## src/rtl/snake_pkg.sv

```systemverilog
// snake_pkg: shared constants for the snake host register stage.
//   - EPP register addresses (ADDR_ID .. ADDR_SCORE)
//   - head direction encoding (DIR_UP .. DIR_LEFT)
//   - CTRL and STATUS register bit positions
package snake_pkg;

   localparam logic [7:0] ADDR_ID     = 8'h00;
   localparam logic [7:0] ADDR_CTRL   = 8'h01;
   localparam logic [7:0] ADDR_DIR    = 8'h02;
   localparam logic [7:0] ADDR_STATUS = 8'h03;
   localparam logic [7:0] ADDR_SPEED  = 8'h04;
   localparam logic [7:0] ADDR_SCORE  = 8'h05;

   localparam logic [1:0] DIR_UP    = 2'd0;
   localparam logic [1:0] DIR_RIGHT = 2'd1;
   localparam logic [1:0] DIR_DOWN  = 2'd2;
   localparam logic [1:0] DIR_LEFT  = 2'd3;

   localparam int unsigned CTRL_RUN      = 0;
   localparam int unsigned CTRL_PAUSE    = 1;
   localparam int unsigned CTRL_SOFT_RST = 2;

   localparam int unsigned STATUS_GAME_OVER = 6;
   localparam int unsigned STATUS_OVF       = 7;

endpackage

```

## src/rtl/snake_dir_fifo.sv

```systemverilog
// snake_dir_fifo: synchronous FIFO with occupancy count.
//   clk, rst_n : clock, asynchronous active-low reset
//   flush      : synchronous clear (overrides push/pop)
//   push/wdata : write request and data; accepted when not full or when
//                a pop happens in the same cycle
//   pop        : remove head entry; ignored while empty
//   rdata      : head entry (0 while empty)
//   count      : number of stored entries
//   full/empty : occupancy flags
// DEPTH must be a power of two so the pointers wrap naturally.
module snake_dir_fifo #(
   parameter int unsigned DEPTH = 4,
   parameter int unsigned WIDTH = 2
) (
   input  logic                       clk,
   input  logic                       rst_n,
   input  logic                       flush,
   input  logic                       push,
   input  logic [WIDTH-1:0]           wdata,
   input  logic                       pop,
   output logic [WIDTH-1:0]           rdata,
   output logic [$clog2(DEPTH+1)-1:0] count,
   output logic                       full,
   output logic                       empty
);

   localparam int unsigned AW = (DEPTH > 1) ? $clog2(DEPTH) : 1;
   localparam int unsigned CW = $clog2(DEPTH + 1);

   logic [WIDTH-1:0] mem_q [DEPTH];
   logic [AW-1:0]    wr_ptr_q, wr_ptr_d;
   logic [AW-1:0]    rd_ptr_q, rd_ptr_d;
   logic [CW-1:0]    count_q, count_d;
   logic             push_ok, pop_ok;

   assign empty = (count_q == '0);
   assign full  = (count_q == CW'(DEPTH));
   assign count = count_q;
   assign rdata = empty ? '0 : mem_q[rd_ptr_q];

   always_comb begin
      wr_ptr_d = wr_ptr_q;
      rd_ptr_d = rd_ptr_q;
      count_d  = count_q;
      pop_ok   = pop && !empty;
      // a pop frees the slot the push needs, so full+pop+push is accepted
      push_ok  = push && (!full || pop_ok);
      if (flush) begin
         pop_ok   = 1'b0;
         push_ok  = 1'b0;
         wr_ptr_d = '0;
         rd_ptr_d = '0;
         count_d  = '0;
      end else begin
         if (push_ok) wr_ptr_d = wr_ptr_q + AW'(1);
         if (pop_ok)  rd_ptr_d = rd_ptr_q + AW'(1);
         if (push_ok && !pop_ok)      count_d = count_q + CW'(1);
         else if (pop_ok && !push_ok) count_d = count_q - CW'(1);
      end
   end

   always_ff @(posedge clk or negedge rst_n) begin
      if (!rst_n) begin
         wr_ptr_q <= '0;
         rd_ptr_q <= '0;
         count_q  <= '0;
      end else begin
         wr_ptr_q <= wr_ptr_d;
         rd_ptr_q <= rd_ptr_d;
         count_q  <= count_d;
      end
   end

   // storage needs no reset: the head is masked while empty
   always_ff @(posedge clk) begin
      if (push_ok) mem_q[wr_ptr_q] <= wdata;
   end

endmodule

```

## src/rtl/snake_host_regs.sv

```systemverilog
// snake_host_regs: host register/command stage between the EPP slave and
// the snake game core.
//   clk, rst_n               : clock, asynchronous active-low reset
//   epp_addr/wdata/wr/rd     : EPP register access (single-cycle strobes)
//   epp_rdata, epp_rdata_rdy : registered read data and its valid pulse
//   cmd_valid/cmd_dir/cmd_pop: direction command FIFO towards the game
//   game_tick                : one-cycle step pulse every (SPEED+1)*PRESC_DIV
//   game_rst                 : one-cycle soft-reset pulse to the game
//   game_over, score         : status inputs from the game
// Optional build macro SNAKE_REV_FILTER_EN: drop DIR writes that would
// reverse the head by 180 degrees relative to last_dir.
module snake_host_regs
   import snake_pkg::*;
#(
   parameter int unsigned PRESC_DIV  = 250000,
   parameter int unsigned FIFO_DEPTH = 4,
   parameter logic [7:0]  ID_VALUE   = 8'h5A
) (
   input  logic       clk,
   input  logic       rst_n,
   input  logic [7:0] epp_addr,
   input  logic [7:0] epp_wdata,
   input  logic       epp_wr,
   input  logic       epp_rd,
   output logic [7:0] epp_rdata,
   output logic       epp_rdata_rdy,
   output logic       cmd_valid,
   output logic [1:0] cmd_dir,
   input  logic       cmd_pop,
   output logic       game_tick,
   output logic       game_rst,
   input  logic       game_over,
   input  logic [7:0] score
);

   localparam int unsigned PW = (PRESC_DIV > 1) ? $clog2(PRESC_DIV) : 1;
   localparam int unsigned CW = $clog2(FIFO_DEPTH + 1);
   localparam logic [PW-1:0] PRESC_MAX = PW'(PRESC_DIV - 1);

   logic          run_q, run_d;
   logic          pause_q, pause_d;
   logic [7:0]    speed_q, speed_d;
   logic          ovf_q, ovf_d;
   logic [1:0]    last_dir_q, last_dir_d;
   logic [PW-1:0] presc_q, presc_d;
   logic [7:0]    step_q, step_d;
   logic          tick_q, tick_d;
   logic          game_rst_q, game_rst_d;
   logic [7:0]    rdata_q, rdata_d;
   logic          rdy_q, rdy_d;

   logic          wr_ctrl, wr_dir, wr_status, wr_speed;
   logic          soft_rst, dir_rev, fifo_push, fifo_full, fifo_empty;
   logic [CW-1:0] fifo_count;
   logic [7:0]    rd_mux;

   assign wr_ctrl   = epp_wr && (epp_addr == ADDR_CTRL);
   assign wr_dir    = epp_wr && (epp_addr == ADDR_DIR);
   assign wr_status = epp_wr && (epp_addr == ADDR_STATUS);
   assign wr_speed  = epp_wr && (epp_addr == ADDR_SPEED);
   assign soft_rst  = wr_ctrl && epp_wdata[CTRL_SOFT_RST];

`ifdef SNAKE_REV_FILTER_EN
   // opposite direction differs only in bit 1 (up<->down, right<->left)
   assign dir_rev = (epp_wdata[1:0] == (last_dir_q ^ DIR_DOWN));
`else
   assign dir_rev = 1'b0;
`endif

   assign fifo_push = wr_dir && !dir_rev;

   snake_dir_fifo #(
      .DEPTH(FIFO_DEPTH),
      .WIDTH(2)
   ) u_fifo (
      .clk   (clk),
      .rst_n (rst_n),
      .flush (soft_rst),
      .push  (fifo_push),
      .wdata (epp_wdata[1:0]),
      .pop   (cmd_pop),
      .rdata (cmd_dir),
      .count (fifo_count),
      .full  (fifo_full),
      .empty (fifo_empty)
   );

   assign cmd_valid     = !fifo_empty;
   assign epp_rdata     = rdata_q;
   assign epp_rdata_rdy = rdy_q;
   assign game_tick     = tick_q;
   assign game_rst      = game_rst_q;

   // read mux uses only current (pre-write) state
   always_comb begin
      rd_mux = '0;
      case (epp_addr)
         ADDR_ID:     rd_mux = ID_VALUE;
         ADDR_CTRL: begin
            rd_mux[CTRL_RUN]   = run_q;
            rd_mux[CTRL_PAUSE] = pause_q;
         end
         ADDR_DIR:    rd_mux[1:0] = last_dir_q;
         ADDR_STATUS: begin
            rd_mux[2:0]              = 3'(fifo_count);
            rd_mux[STATUS_GAME_OVER] = game_over;
            rd_mux[STATUS_OVF]       = ovf_q;
         end
         ADDR_SPEED:  rd_mux = speed_q;
         ADDR_SCORE:  rd_mux = score;
         default:     rd_mux = '0;
      endcase
   end

   always_comb begin
      run_d      = run_q;
      pause_d    = pause_q;
      speed_d    = speed_q;
      ovf_d      = ovf_q;
      last_dir_d = last_dir_q;
      presc_d    = presc_q;
      step_d     = step_q;
      tick_d     = 1'b0;
      game_rst_d = 1'b0;
      rdata_d    = rdata_q;
      rdy_d      = 1'b0;

      if (epp_rd) begin
         rdata_d = rd_mux;
         rdy_d   = 1'b1;
      end

      if (wr_ctrl) begin
         run_d   = epp_wdata[CTRL_RUN];
         pause_d = epp_wdata[CTRL_PAUSE];
      end
      if (wr_speed) speed_d = epp_wdata;
      if (wr_status && epp_wdata[STATUS_OVF]) ovf_d = 1'b0;

      if (fifo_push) begin
         if (!fifo_full || cmd_pop) last_dir_d = epp_wdata[1:0];
         else                       ovf_d      = 1'b1;
      end

      if (!run_q) begin
         presc_d = '0;
         step_d  = '0;
      end else if (!pause_q) begin
         if (presc_q == PRESC_MAX) begin
            presc_d = '0;
            if (step_q == speed_q) begin
               step_d = '0;
               tick_d = 1'b1;
            end else begin
               step_d = step_q + 8'd1;
            end
         end else begin
            presc_d = presc_q + PW'(1);
         end
      end
      if (wr_speed) step_d = '0;

      if (soft_rst) begin
         game_rst_d = 1'b1;
         ovf_d      = 1'b0;
         last_dir_d = DIR_RIGHT;
         presc_d    = '0;
         step_d     = '0;
      end
   end

   always_ff @(posedge clk or negedge rst_n) begin
      if (!rst_n) begin
         run_q      <= 1'b0;
         pause_q    <= 1'b0;
         speed_q    <= 8'd7;
         ovf_q      <= 1'b0;
         last_dir_q <= DIR_RIGHT;
         presc_q    <= '0;
         step_q     <= '0;
         tick_q     <= 1'b0;
         game_rst_q <= 1'b0;
         rdata_q    <= '0;
         rdy_q      <= 1'b0;
      end else begin
         run_q      <= run_d;
         pause_q    <= pause_d;
         speed_q    <= speed_d;
         ovf_q      <= ovf_d;
         last_dir_q <= last_dir_d;
         presc_q    <= presc_d;
         step_q     <= step_d;
         tick_q     <= tick_d;
         game_rst_q <= game_rst_d;
         rdata_q    <= rdata_d;
         rdy_q      <= rdy_d;
      end
   end

endmodule
```

## config.mk

```make
export PLATFORM = asap7
export DESIGN_NAME = snake_host_regs
export DESIGN_NICKNAME = d
export VERILOG_FILES = /design/src/rtl/snake_pkg.sv /design/src/rtl/snake_dir_fifo.sv /design/src/rtl/snake_host_regs.sv
export SDC_FILE = /design/constraint.sdc
export NUM_CORES = 1
export LEC_CHECK = 0
export BUFFER_PORTS_ARGS = -buffer_cell BUFx2_ASAP7_75t_R
export CAP_MARGIN = 20
export CORE_ASPECT_RATIO = 2
export CORE_MARGIN = 1
export CORE_UTILIZATION = 29
export CORNER = TC
export DETAILED_ROUTE_END_ITERATION = 12
export GPL_ROUTABILITY_DRIVEN = 0
export REMOVE_ABC_BUFFERS = 1
export SYNTH_ARGS = -nofsm -noshare
export SYNTH_HDL_FRONTEND = slang
export SYNTH_SLANG_ARGS = --single-unit
```

## constraint.sdc

```tcl
# times in ps, capacitances in fF
create_clock -name clk -period 675 [get_ports clk]
set_clock_uncertainty 5 [all_clocks]
set_input_delay 67.5 -clock clk [delete_from_list [all_inputs] [get_ports clk]]
set_output_delay 67.5 -clock clk [all_outputs]
set_load 1 [all_outputs]
```

-- Yosys cells after proc, flatten, opt, wreduce, memory -nomap -nowiden
Memories as Yosys holds them, arrays and structs flattened.
Index checks and enable logic that the tools add are counted.
- reduce and logical (&&, ||, !) cells: 25
- multiplexer cells: 38
- multipliers: 0
- eq/ne operators: 11
- bitwise operators: 0
- div/mod/pow operators: 0
- add/sub/neg operators: 6
- shift operators: 0
- magnitude comparators: 0
- operator list (operator ; count):
    $mux 18 ; 4
    $mux 8 ; 6
    $add 18x1->18 const B ; 1
    $eq 18x18->1 const B ; 1
    $eq 8x2->1 const B ; 2
    $eq 8x3->1 const B ; 2
    $mux 2 ; 8
    $mux 1 ; 13
    $pmux 2 s6 ; 1
    $logic_and 1x1->1 ; 10
    $mux 3 ; 3
    $pmux 3 s3 ; 1
    $add 8x1->8 const B ; 1
    $eq 8x1->1 const B ; 1
    $eq 8x8->1 ; 1
    $logic_not 8->1 ; 1
    $pmux 2 s4 ; 1
    $reduce_bool 2->1 ; 4
    $add 2x1->2 const B ; 2
    $logic_not 1->1 ; 4
    $ne 4x1->1 const B ; 1
    $ne 4x2->1 const B ; 1
    $reduce_and 2->1 ; 2
    $add 3x1->3 const B ; 1
    other kinds (7) ; 8
- bits in registers: 57
- bits in latches: 0
- memories: 1
- word-level logic and storage cells: 95
- ROM bits: 0
- bits in writable memories: 8
- memory list (memory ; words ; width ; read ports ; clocked after memory_dff ; wr ports ; line ; RTL):
    u_fifo.mem_q ; 4 ; 2 ; 1 ; 0 ; 1 ; snake_dir_fifo.sv:30 ; logic [WIDTH-1:0] mem_q [DEPTH];

-- Depth between registers and ports, before layout
Gate-level depths: netlist of run 1.
- depth in word-level cells: 10
- mapped depth: 9
- depth with buffers taken out: 6

-- By module
From an unflattened synthesis of run 1, not the netlist that was laid out.
- cells, all modules: 439
- area total of the unflattened synthesis: 58.830 µm²
- modules (own cells, without submodules) (module ; instances ; seq. area each (µm²) ; area an instance (µm²) ; cells an instance):
    snake_host_regs ; 1 ; 18.954 ; 45.081 ; 330
    snake_dir_fifo ; 1 ; 4.986 ; 13.749 ; 109

-- Worst setup path before layout of run 1
OpenSTA, ideal clock, no wires.
- kind: reg-to-reg
- start point: register presc_q[0]
- end point: register presc_q[16]
- required time: 649.3 ps
- cell stages (with the launch flop): 7
- clock period less this slack: 379.6 ps
- slack: 295.4 ps
- library setup time: 20.7 ps
- data arrival time: 353.9 ps
- buffers on the path: 0
- cells stage by stage: DFFASRHQNx1 OR4x1 OR5x1 OR5x1 OR5x1 XNOR2x1 NOR2x2
- cells in the longest elaborated chain, start to end: 5
- elaborated cells between the ends (all ways): 6
- RTL lines (item ; line ; RTL):
    start, declared ; snake_host_regs.sv:45 ; logic [PW-1:0] presc_q, presc_d;
    start signal, assigned ; snake_host_regs.sv:191 ; presc_q <= presc_d;
    $add 18x1->18 or $eq 18x18->1 (tied branches) ; snake_host_regs.sv:158, snake_host_regs.sv:149 ;
    $mux 18 (*) ; snake_host_regs.sv:149 ; if (presc_q == PRESC_MAX) begin
    $mux 18 (*) ; snake_host_regs.sv:148 ; end else if (!pause_q) begin
    $mux 18 (*) ; snake_host_regs.sv:145 ; if (!run_q) begin
    $mux 18 (*) ; snake_host_regs.sv:163 ; if (soft_rst) begin
Every way passes the cells marked *; elsewhere a longest branch is shown, timed or not. The select of a mux whose other input is x is not followed.
A chain may end at the register's enable or synchronous reset.

-- Worst setup path after layout of run 1
Same ends and word-level chain as after synthesis.

==> results of run 1 <==
state kept, by name (all words and copies together) (netlist names), 3 cells and up:
register and cells:
presc_q 18, epp_rdata 8, speed_q 8, step_q 8
u_fifo.mem_q 8, u_fifo.count 3
Yosys cell counts (9+ instances only):
cell / count
DFFASRHQNx1_ASAP7_75t_R: 57
INVx1_ASAP7_75t_R: 54
NAND2x1_ASAP7_75t_R: 30
NOR2x1_ASAP7_75t_R: 24
OA21x2_ASAP7_75t_R: 24
OR3x1_ASAP7_75t_R: 20
AO21x1_ASAP7_75t_R: 17
AND3x1_ASAP7_75t_R: 16
BUFx2_ASAP7_75t_R: 16
OR4x1_ASAP7_75t_R: 13
AND2x2_ASAP7_75t_R: 12
OR5x1_ASAP7_75t_R: 11
OA211x2_ASAP7_75t_R: 10
AND4x1_ASAP7_75t_R: 9
XOR2x2_ASAP7_75t_R: 9
power by group:
part | internal, W | total [W] | switching [W]
Sequential | 0.0000968 | 0.000110 | 0.0000132
Clock | 0.0000360 | 0.0000735 | 0.0000375
Combinational | 0.0000351 | 0.0000664 | 0.0000313
cell type report:
| type | count | area, sq um | area share |
|---|---|---|---|
| multi-input combinational | 263 | 27.9 | 0.426 |
| sequential | 65 | 23.9 | 0.365 |
| tap | 144 | 4.20 | 0.0640 |
| timing repair buffer | 44 | 3.22 | 0.0491 |
| tie | 57 | 2.49 | 0.0380 |
| inverter | 54 | 2.36 | 0.0360 |
| clock buffer | 15 | 1.46 | 0.0222 |
kinds of logic (layout without fill, tap and decap cells):
group | after synthesis | in the layout
simple gates | 156 | 156
compound gates | 88 | 88
buf+inv | 73 | 113
other cells | 1 | 57
flops | 65 | 65
xor+xnor | 19 | 19
metal layers:
metal  up-vias  global-route usage  share of wire
M7           -                   0              0
M6           0                   0              0
M5           0              0.0204          0.030
M4          36              0.0153          0.054
M3         175               0.146           0.59
M2        2258               0.110           0.32
M1        1526                   -              -
stage by stage:
step | util | instances
floorplan | - | 439
global placement | 0.338 | 627
detailed placement | 0.338 | 627
CTS | 0.345 | 642
global route | 0.345 | 642
finish | 0.345 | 642
placed cells by master, fill, tap and decap left out, types with 4 or more instances in the layout:
cell / n
AO22x1_ASAP7_75t_R: 5
AO21x1_ASAP7_75t_R: 17
AOI21x1_ASAP7_75t_R: 7
NOR2x1_ASAP7_75t_R: 24
XNOR2x2_ASAP7_75t_R: 8
AND5x1_ASAP7_75t_R: 8
DFFASRHQNx1_ASAP7_75t_R: 57
OR5x1_ASAP7_75t_R: 11
AND2x2_ASAP7_75t_R: 12
BUFx4_ASAP7_75t_R: 9
TIEHIx1_ASAP7_75t_R: 57
OA21x2_ASAP7_75t_R: 24
AO221x1_ASAP7_75t_R: 4
AND4x1_ASAP7_75t_R: 9
OR3x1_ASAP7_75t_R: 20
DFFHQNx1_ASAP7_75t_R: 8
OAI21x1_ASAP7_75t_R: 8
OA211x2_ASAP7_75t_R: 10
INVx1_ASAP7_75t_R: 54
NAND2x1_ASAP7_75t_R: 30
AND3x1_ASAP7_75t_R: 16
BUFx2_ASAP7_75t_R: 48
OAI22x1_ASAP7_75t_R: 6
OR2x2_ASAP7_75t_R: 8
OR4x1_ASAP7_75t_R: 13
XOR2x2_ASAP7_75t_R: 9
final timing paths:
check / from / end / slack [ps] / cells after the start
max: presc_q[0]$_DFFE_PN0P_ / presc_q[16]$_DFFE_PN0P_ / 273 / 6
min: epp_rd / epp_rdata_rdy$_DFF_PN0_ / 17 / 1
max reg2reg: presc_q[0]$_DFFE_PN0P_ / presc_q[16]$_DFFE_PN0P_ / 273 / 6
min reg2reg: presc_q[7]$_DFFE_PN0P_ / presc_q[7]$_DFFE_PN0P_ / 58 / 1
max in group asynchronous: rst_n / last_dir_q[0]$_DFFE_PN1P_ / 511 / 2
min in group asynchronous: rst_n / presc_q[10]$_DFFE_PN0P_ / 25 / 1
==> implementation parameters, run 1 <==
Parameter                              Value

Clocking
  CTS HTree Levels ... 3
  CTS clock-pin slew for the worst setup and hold paths ... about 21 ps
  Number of buffers created by CTS ... 9
  Number of gates resized after CTS ... 0
  CTS tree ... built
  Clock insertion delay at the later pin of the skew report ... roughly 63 ps
  Setup bufs post-CTS ... 0
  Count of hold buffers inserted by post-cts repair ... 0
  Clock root buffer ... BUFx4_ASAP7_75t_R
  Worst-case clock buffer depth ... 2
  Clock tree sinks ... 65

Synth
  Yosys top cell area share ... 0.388
  Cell area after synthesis ... between 50 and 60 sq um
  Post-synthesis cell type with the largest combined area ... DFFASRHQNx1_ASAP7_75t_R
  Seq cells post-synth ... 65
  Number of different library cells in the post-synthesis netlist ... 35
  Average instance area after synthesis ... between 0.1 and 0.15 sq um
  Yosys warnings ... 1
  Share of synthesized area occupied by flip-flops and latches ... 0.430
  Mapped Cells ... 402
  Share of synthesized registers carrying an async set or reset ... 0.877
  Compound-Gate Fraction of Synth Area ... 0.179
  Adder-cell share of the synthesized area ... 0
  Main combinational cell family by area after synthesis ... simple AND/OR/NAND/NOR gates
  Dominant register cell in the synthesized netlist ... DFFASRHQNx1_ASAP7_75t_R
  Share of synthesized cell area in and, or, nand and nor gates ... 0.267
  Synthesized-area fraction occupied by xor and xnor cells ... 0.0552
  Synth top area cells ... DFFASRHQNx1_ASAP7_75t_R (39%), NAND2x1_ASAP7_75t_R (4.7%), OA21x2_ASAP7_75t_R (4.4%)

Drt
  Number of DRC violations after detailed routing ... 0
  Average wire per standard cell ... slightly below 2 microns
  DR pass1 iterations ... 4
  Wire length on M3 ... 729 microns
  Routed vias ... about 4,000
  M2 Routed Length ... just under 400 microns
  M4 WL post-DR ... ~67 microns
  Number of nets still failing antenna checks after routing ... 0
  Routed wire length ... approximately 1200 microns
  DRC marker count from the first detailed-route iteration ... 41
  Routed via count divided by cell count ... 6.22

Setup path
  Critical path arrival ... roughly 440 ps
  Maximum cell stage delay along the critical path ... roughly 80 ps
  Startpoint kind of the worst setup timing path ... flip-flop
  CP Capture Type ... flip-flop
  Cell breakdown of the critical path ... OR4x1 -> OR5x1 -> OR5x1 -> OR5x1 -> XNOR2x1 -> NOR2x2
  Critical path's most frequent cell ... OR5x1_ASAP7_75t_R
  Cell family contributing the most delay on the critical path ... simple AND/OR/NAND/NOR gates
  Worst-path maximum fanout ... 6
  Crit-path slowest cell ... DFFASRHQNx1_ASAP7_75t_R
  Number of buffer and inverter stages on the critical path ... 0
  Classification of the worst setup path ... flip-flop to flip-flop
  Worst endpoint required time ... approximately 700 ps

Power and ir drop
  Power density over the cells ... ~3800 nW/um^2
  Maximum vdd ir drop ... between 1000 and 1500 uV
  Overall power ... ~0.00025 W
  Leakage power summed over all cells ... ~46 nW

Place
  HPWL after detailed placement ... 972 microns
  Dpl cell area ... approximately 64 sq um
  Buffers on Ports ... 43
  Worst setup slack after placement ... 207 ps

Final layout
  Area of all placed cells without fillers ... between 60 and 70 sq um
  Ant. Diodes ... 0
  Post-synthesis to final-layout area growth ... 17.7%
  Share of post-route cells with drive strength above 1 ... 0.265
  Filler instances ... between 900 and 1,000
  Final net count ... 524

Floorplanning
  Area of the core ... around 190 sq um
  Die outline area ... around 260 sq um
  Effective utilization at floorplan ... 0.293
  Die Y ... 21.6 microns
  IO Count ... 44
  Placement Rows ... between 70 and 80
  X dimension of the die ... about 12 microns

STA
  Total negative slack ... 0 ps
  Final critical delay including setup and external delays ... 402 ps
  Max transition margin ... 0.367
  Setup WS post-layout ... around 270 ps
  Achievable frequency ... 2.49 GHz
  Setup violators final ... 0
  Worst Tran Pin Value ... ~200 ps
  Number of max-slew violations in the final report ... 0
  Worst hold slack ... 16.7 ps
  RSZ-0062 raised after global routing ... false
  Period utilisation layout ... 0.596
  Count of endpoints failing hold in the final timing report ... 0

Job
  Max-cap violations ... 0

Status
  Run status ... complete, no violations

Global route
  Vias in the first global route ... ~4,000
  Maximum number of pins on one net before global-route repair ... between 40 and 50
  Wire length of the first global-routing pass ... between 1500 and 2000 microns
  Remaining Overflow, GRT ... 0
  Total global routing track utilization ... 0.0609

Min path
  Worst hold-check path type ... input port to flip-flop
Power figures use the tool's default switching activity.
==> run 2: changes to the inputs <==
==> constraint.sdc (replaced) <==
# times in ps, capacitances in fF
create_clock -name clk -period 330 [get_ports clk]
set_clock_uncertainty 5 [all_clocks]
set_input_delay 33 -clock clk [delete_from_list [all_inputs] [get_ports clk]]
set_output_delay 33 -clock clk [all_outputs]
set_load 1 [all_outputs]
==> run 2 against run 1 <==
Effect of this change: the run now ends with setup timing unresolved; first-iteration DRC count increased by 100%; routed wire length increased by 8.3%; clock power increased by 120%; cell count increased by 7.2%; fmax increased by 20%; sequential share of layout area decreased by 2.1 points; critical path type unchanged; largest cell class unchanged; largest power group unchanged.
==> implementation parameters, run 2 (synthesized netlist as in run 1, its figures left out) <==
Parameter                              Value

Clocking
  CTS HTree Levels ... 3 (unchanged)
  Clock tree sinks ... 65 (unchanged)
  CTS tree ... built
  Worst-case clock buffer depth ... 2 (unchanged)
  CTS clock-pin slew for the worst setup and hold paths ... 24 ps (+3 ps)
  Number of buffers created by CTS ... 9 (unchanged)
  Clock root buffer ... BUFx4_ASAP7_75t_R
  Clock insertion delay at the later pin of the skew report ... 64 ps (about the same)

Setup path
  CP Capture Type ... flip-flop
  Cell breakdown of the critical path ... OR4x1 -> OR5x1 -> OR5x1 -> OR5x1 -> XNOR2x1 -> NOR2x2
  Critical path's most frequent cell ... OR5x1_ASAP7_75t_R
  Worst-path maximum fanout ... 5 (-1)
  Number of buffer and inverter stages on the critical path ... 0 (unchanged)
  Cell family contributing the most delay on the critical path ... simple AND/OR/NAND/NOR gates
  Stages on the worst setup path ... 6 (unchanged)
  Startpoint kind of the worst setup timing path ... flip-flop
  Worst endpoint required time ... 370 ps (-347 ps)
  Crit-path slowest cell ... DFFASRHQNx1_ASAP7_75t_R
  Number of cells traversed by the worst register-to-register path ... 6 (unchanged)
  Classification of the worst setup path ... flip-flop to flip-flop
  Critical path arrival ... 374 ps (-70 ps)
  Maximum cell stage delay along the critical path ... 65 ps (-16 ps)

Final layout
  Most frequent cells in the layout ... BUFx2_ASAP7_75t_R (60), DFFASRHQNx1_ASAP7_75t_R (57), TIEHIx1_ASAP7_75t_R (57), INVx1_ASAP7_75t_R (54), BUFx3_ASAP7_75t_R (31)
  Share of the core filled with cells ... 0.366 (+0.0207)
  Ant. Diodes ... 0 (unchanged)
  Post-synthesis to final-layout area growth ... 24.8%
  Max FFs per register ... 18 (unchanged)
  Filler instances ... 942 (+1.3%)
  Register ranked first by flip-flop count ... presc_q
  Final net count ... 569 (+8.6%)
  Share of post-route cells with drive strength above 1 ... 0.327 (+0.0621)
  Area of all placed cells without fillers ... 69.5 sq um (+6.0%)
  Leading cell type in the layout, fill and taps excluded ... BUFx2_ASAP7_75t_R

STA
  Worst Tran Pin Value ... 92.4 ps (-110 ps)
  Worst hold slack ... 3.87 ps (-12.8 ps)
  Max transition margin ... 0.711 (+0.344)
  Achievable frequency ... 2.99 GHz (+20%)
  Count of endpoints failing hold in the final timing report ... 0 (unchanged)
  Final critical delay including setup and external delays ... 335 ps (-67.7 ps)
  Number of max-slew violations in the final report ... 0 (unchanged)
  Setup violators final ... 2 (+2)
  RSZ-0062 raised after global routing ... true
  Setup WS post-layout ... -4.67 ps (-277 ps)
  Period utilisation layout ... 1.01 (+0.418)

Place
  HPWL after detailed placement ... 1060 microns (+8.8%)
  Buffers on Ports ... 43 (unchanged)
  Dpl cell area ... 66.7 sq um (+4.0%)
  Worst setup slack after placement ... -10.5 ps (-218 ps)

Floorplanning
  Die outline area ... 255 sq um (unchanged)
  IO Count ... 44 (unchanged)
  Effective utilization at floorplan ... 0.293 (unchanged)
  Area of the core ... 190 sq um (unchanged)
  X dimension of the die ... 11.8 microns (unchanged)
  Die Y ... 21.6 microns (unchanged)
  Placement Rows ... 72 (unchanged)

Drt
  DR pass1 iterations ... 4 (unchanged)
  Routed vias ... 4,253 (+6.5%)
  Average wire per standard cell ... 1.94 microns (+1.0%)
  Number of DRC violations after detailed routing ... 0 (unchanged)
  DRC marker count from the first detailed-route iteration ... 82 (+100%)
  Routed wire length ... 1340 microns (+8.3%)
  Routed via count divided by cell count ... 6.18 (-0.66%)
  Number of nets still failing antenna checks after routing ... 0 (unchanged)

Power and ir drop
  Maximum vdd ir drop ... 2710 uV (+170%)
  Leakage power summed over all cells ... 53.7 nW (+16%)
  Overall power ... 0.000534 W (+110%)
  Power density over the cells ... 7680 nW/um^2 (+100%)

Status
  Violated checks ... setup timing
  Run status ... finished, violations left

Global route
  Maximum number of pins on one net before global-route repair ... 22 (-46%)
  Total global routing track utilization ... 0.0650 (+0.00411)
  Vias in the first global route ... 4,140 (+4.5%)
  Remaining Overflow, GRT ... 0 (unchanged)
  Wire length of the first global-routing pass ... 2040 microns (+4.7%)

Job
  Max-cap violations ... 0 (unchanged)

Min path
  Cell depth of the worst hold path ... 3 (+2)
  Worst hold-check path type ... input port to flip-flop
run 2: where the power goes:
part           internal [W]  leakage, nW  switching, W
Clock             0.0000782         1.88     0.0000845
Sequential         0.000198         11.1     0.0000222
Combinational     0.0000808         40.8     0.0000709
run 2: final cells by class:
cell class | count | area (sq um) | share of cell area
clock buffer | 14 | 1.46 | 0.0210
clock inverter | 2 | 0.146 | 0.00210
inverter | 54 | 2.36 | 0.0340
multi-input combinational | 263 | 27.9 | 0.402
sequential | 65 | 23.9 | 0.344
tap | 144 | 4.20 | 0.0604
tie | 57 | 2.49 | 0.0358
timing repair buffer | 89 | 7.01 | 0.101
run 2: stage by stage:
step | std cells | setup TNS [ps]
floorplan | 439 | -465
global placement | 656 | -7.75
detailed placement | 656 | -15.1
CTS | 686 | -4.89
global route | 688 | -19.7
finish | 688 | -7.83
run 2: tightest hold or removal path: cells and delay by family:
kind            cells  cell delay (ps)
buf+inv             2               32
compound gates      1               22
run 2: what timing repair did:
action | in CTS | in global routing
hold endpoints to repair | 36 | 0
endpoints found under the setup margin | 2 | 4
hold buffers | 14 | 0
gates resized for setup | 0 | 0
setup buffers | 0 | 2
pin swaps | 4 | 2
run 2: layer usage:
layer  vias to the layer above  part of all wire  routed length (microns)  global-route usage
M7                           -                 0                        0                   0
M6                           0                 0                        0                   0
M5                           0             0.040                       53              0.0247
M4                          45             0.062                       83              0.0156
M3                         198              0.60                      797               0.160
M2                        2394              0.30                      401               0.110
M1                        1616                 -                        -                   -
run 2: worst paths after layout:
path                                          startpoint                             end  slack [ps]
worst min register to register  epp_rdata[7]$_DFFE_PN0P_        epp_rdata[7]$_DFFE_PN0P_          54
worst max register to register    presc_q[2]$_DFFE_PN0P_         presc_q[16]$_DFFE_PN0P_          -5
worst min-delay path                        epp_wdata[5]          speed_q[5]$_DFFE_PN0P_           4
min in group asynchronous                          rst_n  u_fifo.wr_ptr_q[0]$_DFFE_PN0P_           6
max in group asynchronous                          rst_n        epp_rdata[4]$_DFFE_PN0P_         234
worst max-delay path              presc_q[2]$_DFFE_PN0P_         presc_q[16]$_DFFE_PN0P_          -5
==> run 3: changes to the inputs <==
--- a/config.mk
+++ b/config.mk
@@ -16,4 +16,6 @@
 export REMOVE_ABC_BUFFERS = 1
 export SYNTH_ARGS = -nofsm -noshare
 export SYNTH_HDL_FRONTEND = slang
+export SYNTH_HIERARCHICAL = 1
+export SYNTH_MINIMUM_KEEP_SIZE = 0
 export SYNTH_SLANG_ARGS = --single-unit
==> constraint.sdc (replaced) <==
# times in ps, capacitances in fF
create_clock -name clk -period 332 [get_ports clk]
set_clock_uncertainty 5 [all_clocks]
set_input_delay 33.2 -clock clk [delete_from_list [all_inputs] [get_ports clk]]
set_output_delay 33.2 -clock clk [all_outputs]
set_load 1 [all_outputs]
==> run 3 against run 2 <==
Effect of this change: synthesized cell count rose by 9.2%; worst hold slack got worse by 1.3 ps; utilization fell by 0.087 points; fmax rose by 4.7%; via count rose by 10%; the flow now finishes without violations; worst setup slack improved by 17 ps; cell count rose by 6.4%; final area rose by 5.4%; routed wire length rose by 10%; count of clock-buffer cells in the layout did not move; synthesized area rose by 5.5%; register-to-register slack improved by 17 ps; largest power group unchanged.
==> implementation parameters, run 3 <==
Parameter                              Value

Setup path
  Maximum cell stage delay along the critical path ... 68 ps (+3 ps)
  Cell family contributing the most delay on the critical path ... simple AND/OR/NAND/NOR gates
  CP Capture Type ... flip-flop
  Classification of the worst setup path ... flip-flop to flip-flop
  Startpoint kind of the worst setup timing path ... flip-flop
  Crit-path slowest cell ... DFFASRHQNx1_ASAP7_75t_R
  Worst endpoint required time ... 371 ps (about the same)
  Worst-path maximum fanout ... 6 (+1)
  Critical path's most frequent cell ... OR5x1_ASAP7_75t_R
  Cell breakdown of the critical path ... OR5x1 -> OR5x1 -> OR4x1 -> OR3x1 -> AOI21x1
  Number of buffer and inverter stages on the critical path ... 0 (unchanged)
  Critical path arrival ... 359 ps (-16 ps)

Status
  Run status ... complete, no violations

Synth
  Share of synthesized area occupied by flip-flops and latches ... 0.407 (-0.0226)
  Cell types with the highest counts after synthesis ... INVx1_ASAP7_75t_R (66), DFFASRHQNx1_ASAP7_75t_R (57), OR3x1_ASAP7_75t_R (32)
  Share of synthesized cell area in and, or, nand and nor gates ... 0.274 (+0.00730)
  Average instance area after synthesis ... 0.134 sq um (-3.4%)
  Dominant register cell in the synthesized netlist ... DFFASRHQNx1_ASAP7_75t_R
  Main combinational cell family by area after synthesis ... simple AND/OR/NAND/NOR gates
  Number of different library cells in the post-synthesis netlist ... 39 (+11%)
  Synth top area cells ... DFFASRHQNx1_ASAP7_75t_R (37%), INVx1_ASAP7_75t_R (4.9%), OR3x1_ASAP7_75t_R (4.8%)
  Cell area after synthesis ... 58.8 sq um (+5.5%)
  Most common cell in the synthesized netlist ... INVx1_ASAP7_75t_R
  Share of synthesized registers carrying an async set or reset ... 0.877 (unchanged)
  Post-synthesis cell type with the largest combined area ... DFFASRHQNx1_ASAP7_75t_R
  Mapped Cells ... 439 (+9.2%)
  Adder-cell share of the synthesized area ... 0.00347 (+0.00347)
  Compound-Gate Fraction of Synth Area ... 0.203 (+0.0235)
  Seq cells post-synth ... 65 (unchanged)
  Yosys warnings ... 33 (+32)
  Yosys top cell area share ... 0.367 (-0.0204)
  Synthesized-area fraction occupied by xor and xnor cells ... 0.0300 (-0.0252)

Final layout
  Filler instances ... 980 (+4.0%)
  Storage element area ... 23.9 sq um (unchanged)
  Max FFs per register ... 18 (unchanged)
  Leading cell type in the layout, fill and taps excluded ... INVx1_ASAP7_75t_R
  Share of post-route cells with drive strength above 1 ... 0.325 (-0.00186)
  Area of the multi-input gates ... 30.3 sq um (+8.4%)
  Most frequent cells in the layout ... INVx1_ASAP7_75t_R (66), DFFASRHQNx1_ASAP7_75t_R (57), TIEHIx1_ASAP7_75t_R (57), BUFx2_ASAP7_75t_R (56), BUFx3_ASAP7_75t_R (38)
  Post-synthesis to final-layout area growth ... 24.6%
  Register ranked first by flip-flop count ... presc_q
  Ant. Diodes ... 0 (unchanged)
  Final net count ... 611 (+7.4%)
  Post-route non-filler standard cell count ... 732 (+6.4%)

STA
  Setup violators final ... 0 (-2)
  Final critical delay including setup and external delays ... 320 ps (-15.1 ps)
  Worst Tran Pin Value ... 108 ps (+15.7 ps)
  RSZ-0062 raised after global routing ... false
  Count of endpoints failing hold in the final timing report ... 0 (unchanged)
  Number of max-slew violations in the final report ... 0 (unchanged)
  Worst hold slack ... 2.53 ps (-1.34 ps)
  Period utilisation layout ... 0.963 (-0.0515)
  Achievable frequency ... 3.13 GHz (+4.7%)
  Max transition margin ... 0.662 (-0.0489)

Global route
  Vias in the first global route ... 4,481 (+8.2%)
  Fraction of M2 tracks used by global routing ... 0.111 (+0.000297)
  Maximum number of pins on one net before global-route repair ... 21 (-4.5%)
  M3 Track Usage GR ... 0.171 (+0.0116)
  Remaining Overflow, GRT ... 0 (unchanged)
  Wire length of the first global-routing pass ... 2250 microns (+10%)
  Gr busiest metal ... M3
  Total global routing track utilization ... 0.0666 (+0.00163)
  M4 layer usage reported by global route ... 0.0157 (+0.0000414)

Place
  HPWL after detailed placement ... 1170 microns (+10%)
  Number of placed instances with taps included ... 705 (+7.5%)
  Buffers on Ports ... 43 (unchanged)

Drt
  Average wire per standard cell ... 2.01 microns (+3.6%)
  Number of DRC violations after detailed routing ... 0 (unchanged)
  DRC marker count from the first detailed-route iteration ... 120 (+46%)
  Routed vias ... 4,692 (+10%)
  Routed via count divided by cell count ... 6.41 (+3.7%)
  Routed wire length ... 1470 microns (+10%)
  Number of nets still failing antenna checks after routing ... 0 (unchanged)
  DR pass1 iterations ... 2 (-2)

Floorplanning
  Area of the core ... 201 sq um (+5.6%)
  IO Count ... 44 (unchanged)
  Placement Rows ... 74 (+2.8%)
  Die outline area ... 267 sq um (+4.8%)
  X dimension of the die ... 12.1 microns (+2.3%)
  Effective utilization at floorplan ... 0.293 (about the same)
  Die Y ... 22.1 microns (+2.5%)

Clocking
  Number of buffers created by CTS ... 9 (unchanged)
  Clock insertion delay at the later pin of the skew report ... 63 ps (about the same)
  CTS tree ... built
  Clock tree sinks ... 65 (unchanged)
  CTS HTree Levels ... 3 (unchanged)
  CTS clock-pin slew for the worst setup and hold paths ... 22 ps (-3 ps)
  Worst-case clock buffer depth ... 2 (unchanged)
  Setup bufs post-CTS ... 0 (unchanged)
  Clock root buffer ... BUFx4_ASAP7_75t_R

Power and ir drop
  Maximum vdd ir drop ... 2480 uV (-8.4%)
  Leakage power summed over all cells ... 56.3 nW (+4.7%)
  Overall power ... 0.000571 W (+6.8%)
  Power density over the cells ... 7790 nW/um^2 (+1.4%)

Job
  Max-cap violations ... 0 (unchanged)

Min path
  Worst hold-check path type ... input port to flip-flop
## run 3: changes by cell type after synthesis, moves of 6 or more
cell	delta
OR3x1_ASAP7_75t_R	+12
NOR2x1_ASAP7_75t_R	-12
AO21x1_ASAP7_75t_R	+14
OAI21x1_ASAP7_75t_R	+9
AND3x1_ASAP7_75t_R	+10
INVx1_ASAP7_75t_R	+12
OAI22x1_ASAP7_75t_R	-6
NAND2x1_ASAP7_75t_R	-10
XNOR2x2_ASAP7_75t_R	-6
## run 3: metal layers
| metal | wire (microns) | part of all wire |
|---|---|---|
| M4 | 77 | 0.052 |
| M6 | 0 | 0 |
| M3 | 903 | 0.61 |
| M2 | 451 | 0.31 |
| M5 | 39 | 0.027 |
| M7 | 0 | 0 |
## run 3: logic make-up (layout without fill, tap and decap cells)
kind of cell,after synthesis,in the layout
buffers and inverters,87,176
adder cells (fa/ha/maj),1,1
AO/OA/AOI/OAI,107,108
AND/OR/NAND/NOR,166,166
other,2,57
XOR/XNOR,11,11
flip-flops,65,65
## run 3: area by class of cell
cell class | instances | share of cell area
Clock inverter | 1 | 0.00119
Inverter | 67 | 0.0406
Sequential cell | 65 | 0.327
Timing Repair Buffer | 94 | 0.103
Tie cell | 57 | 0.0340
Multi-Input combinational cell | 286 | 0.413
Tap cell | 148 | 0.0589
Clock buffer | 14 | 0.0225
## run 3: where the power goes
group	switching [W]	leakage (nW)	internal, W
Combinational	0.0000871	43.5	0.0000957
Sequential	0.0000285	10.6	0.000185
Clock	0.0000838	2.17	0.0000909
Total	0.000199	56.3	0.000371
## run 3: timing repair
item                                    4_1_cts  5_1_grt
resized for setup                             0        1
hold buffers                                 10        1
endpoints found under the setup margin        0       13
endpoints found under the hold margin        32        1
## run 3: tightest hold or removal path, stage by stage
cell	delay [ps]
BUFx2_ASAP7_75t_R	18
AND3x1_ASAP7_75t_R	17
AO21x1_ASAP7_75t_R	17
## run 3: through the flow
step / setup TNS (ps) / setup slack (ps) / instance area [sq um] / utilization
final: 0 / 12.4 / 73.3 / 0.365
after global routing: 0 / 4.07 / 73.3 / 0.365
after CTS: 0 / 2.01 / 73.0 / 0.364
after detailed placement: -14.5 / -14.5 / 70.5 / 0.351
after global placement: -11.7 / -11.7 / 70.5 / 0.351
after floorplan: -81.0 / -13.2 / 59.4 / -
## run 3: path summary, 6_finish.rpt
| kind | slack [ps] | startpoint | cells past startpoint | endpoint |
|---|---|---|---|---|
| min in group asynchronous | 13 | rst_n | 4 | speed_q[0]$_DFFE_PN1P_ |
| max in group asynchronous | 239 | rst_n | 5 | ovf_q$_DFF_PN0_ |
| worst min register to register | 64 | u_fifo/mem_q[3][1]$_DFFE_PP_ | 2 | u_fifo/mem_q[3][1]$_DFFE_PP_ |
| worst max register to register | 12 | presc_q[2]$_DFFE_PN0P_ | 5 | presc_q[17]$_DFFE_PN0P_ |
| worst min-delay path | 3 | epp_wdata[2] | 3 | speed_q[2]$_DFFE_PN1P_ |
| worst max-delay path | 12 | presc_q[2]$_DFFE_PN0P_ | 5 | presc_q[17]$_DFFE_PN0P_ |
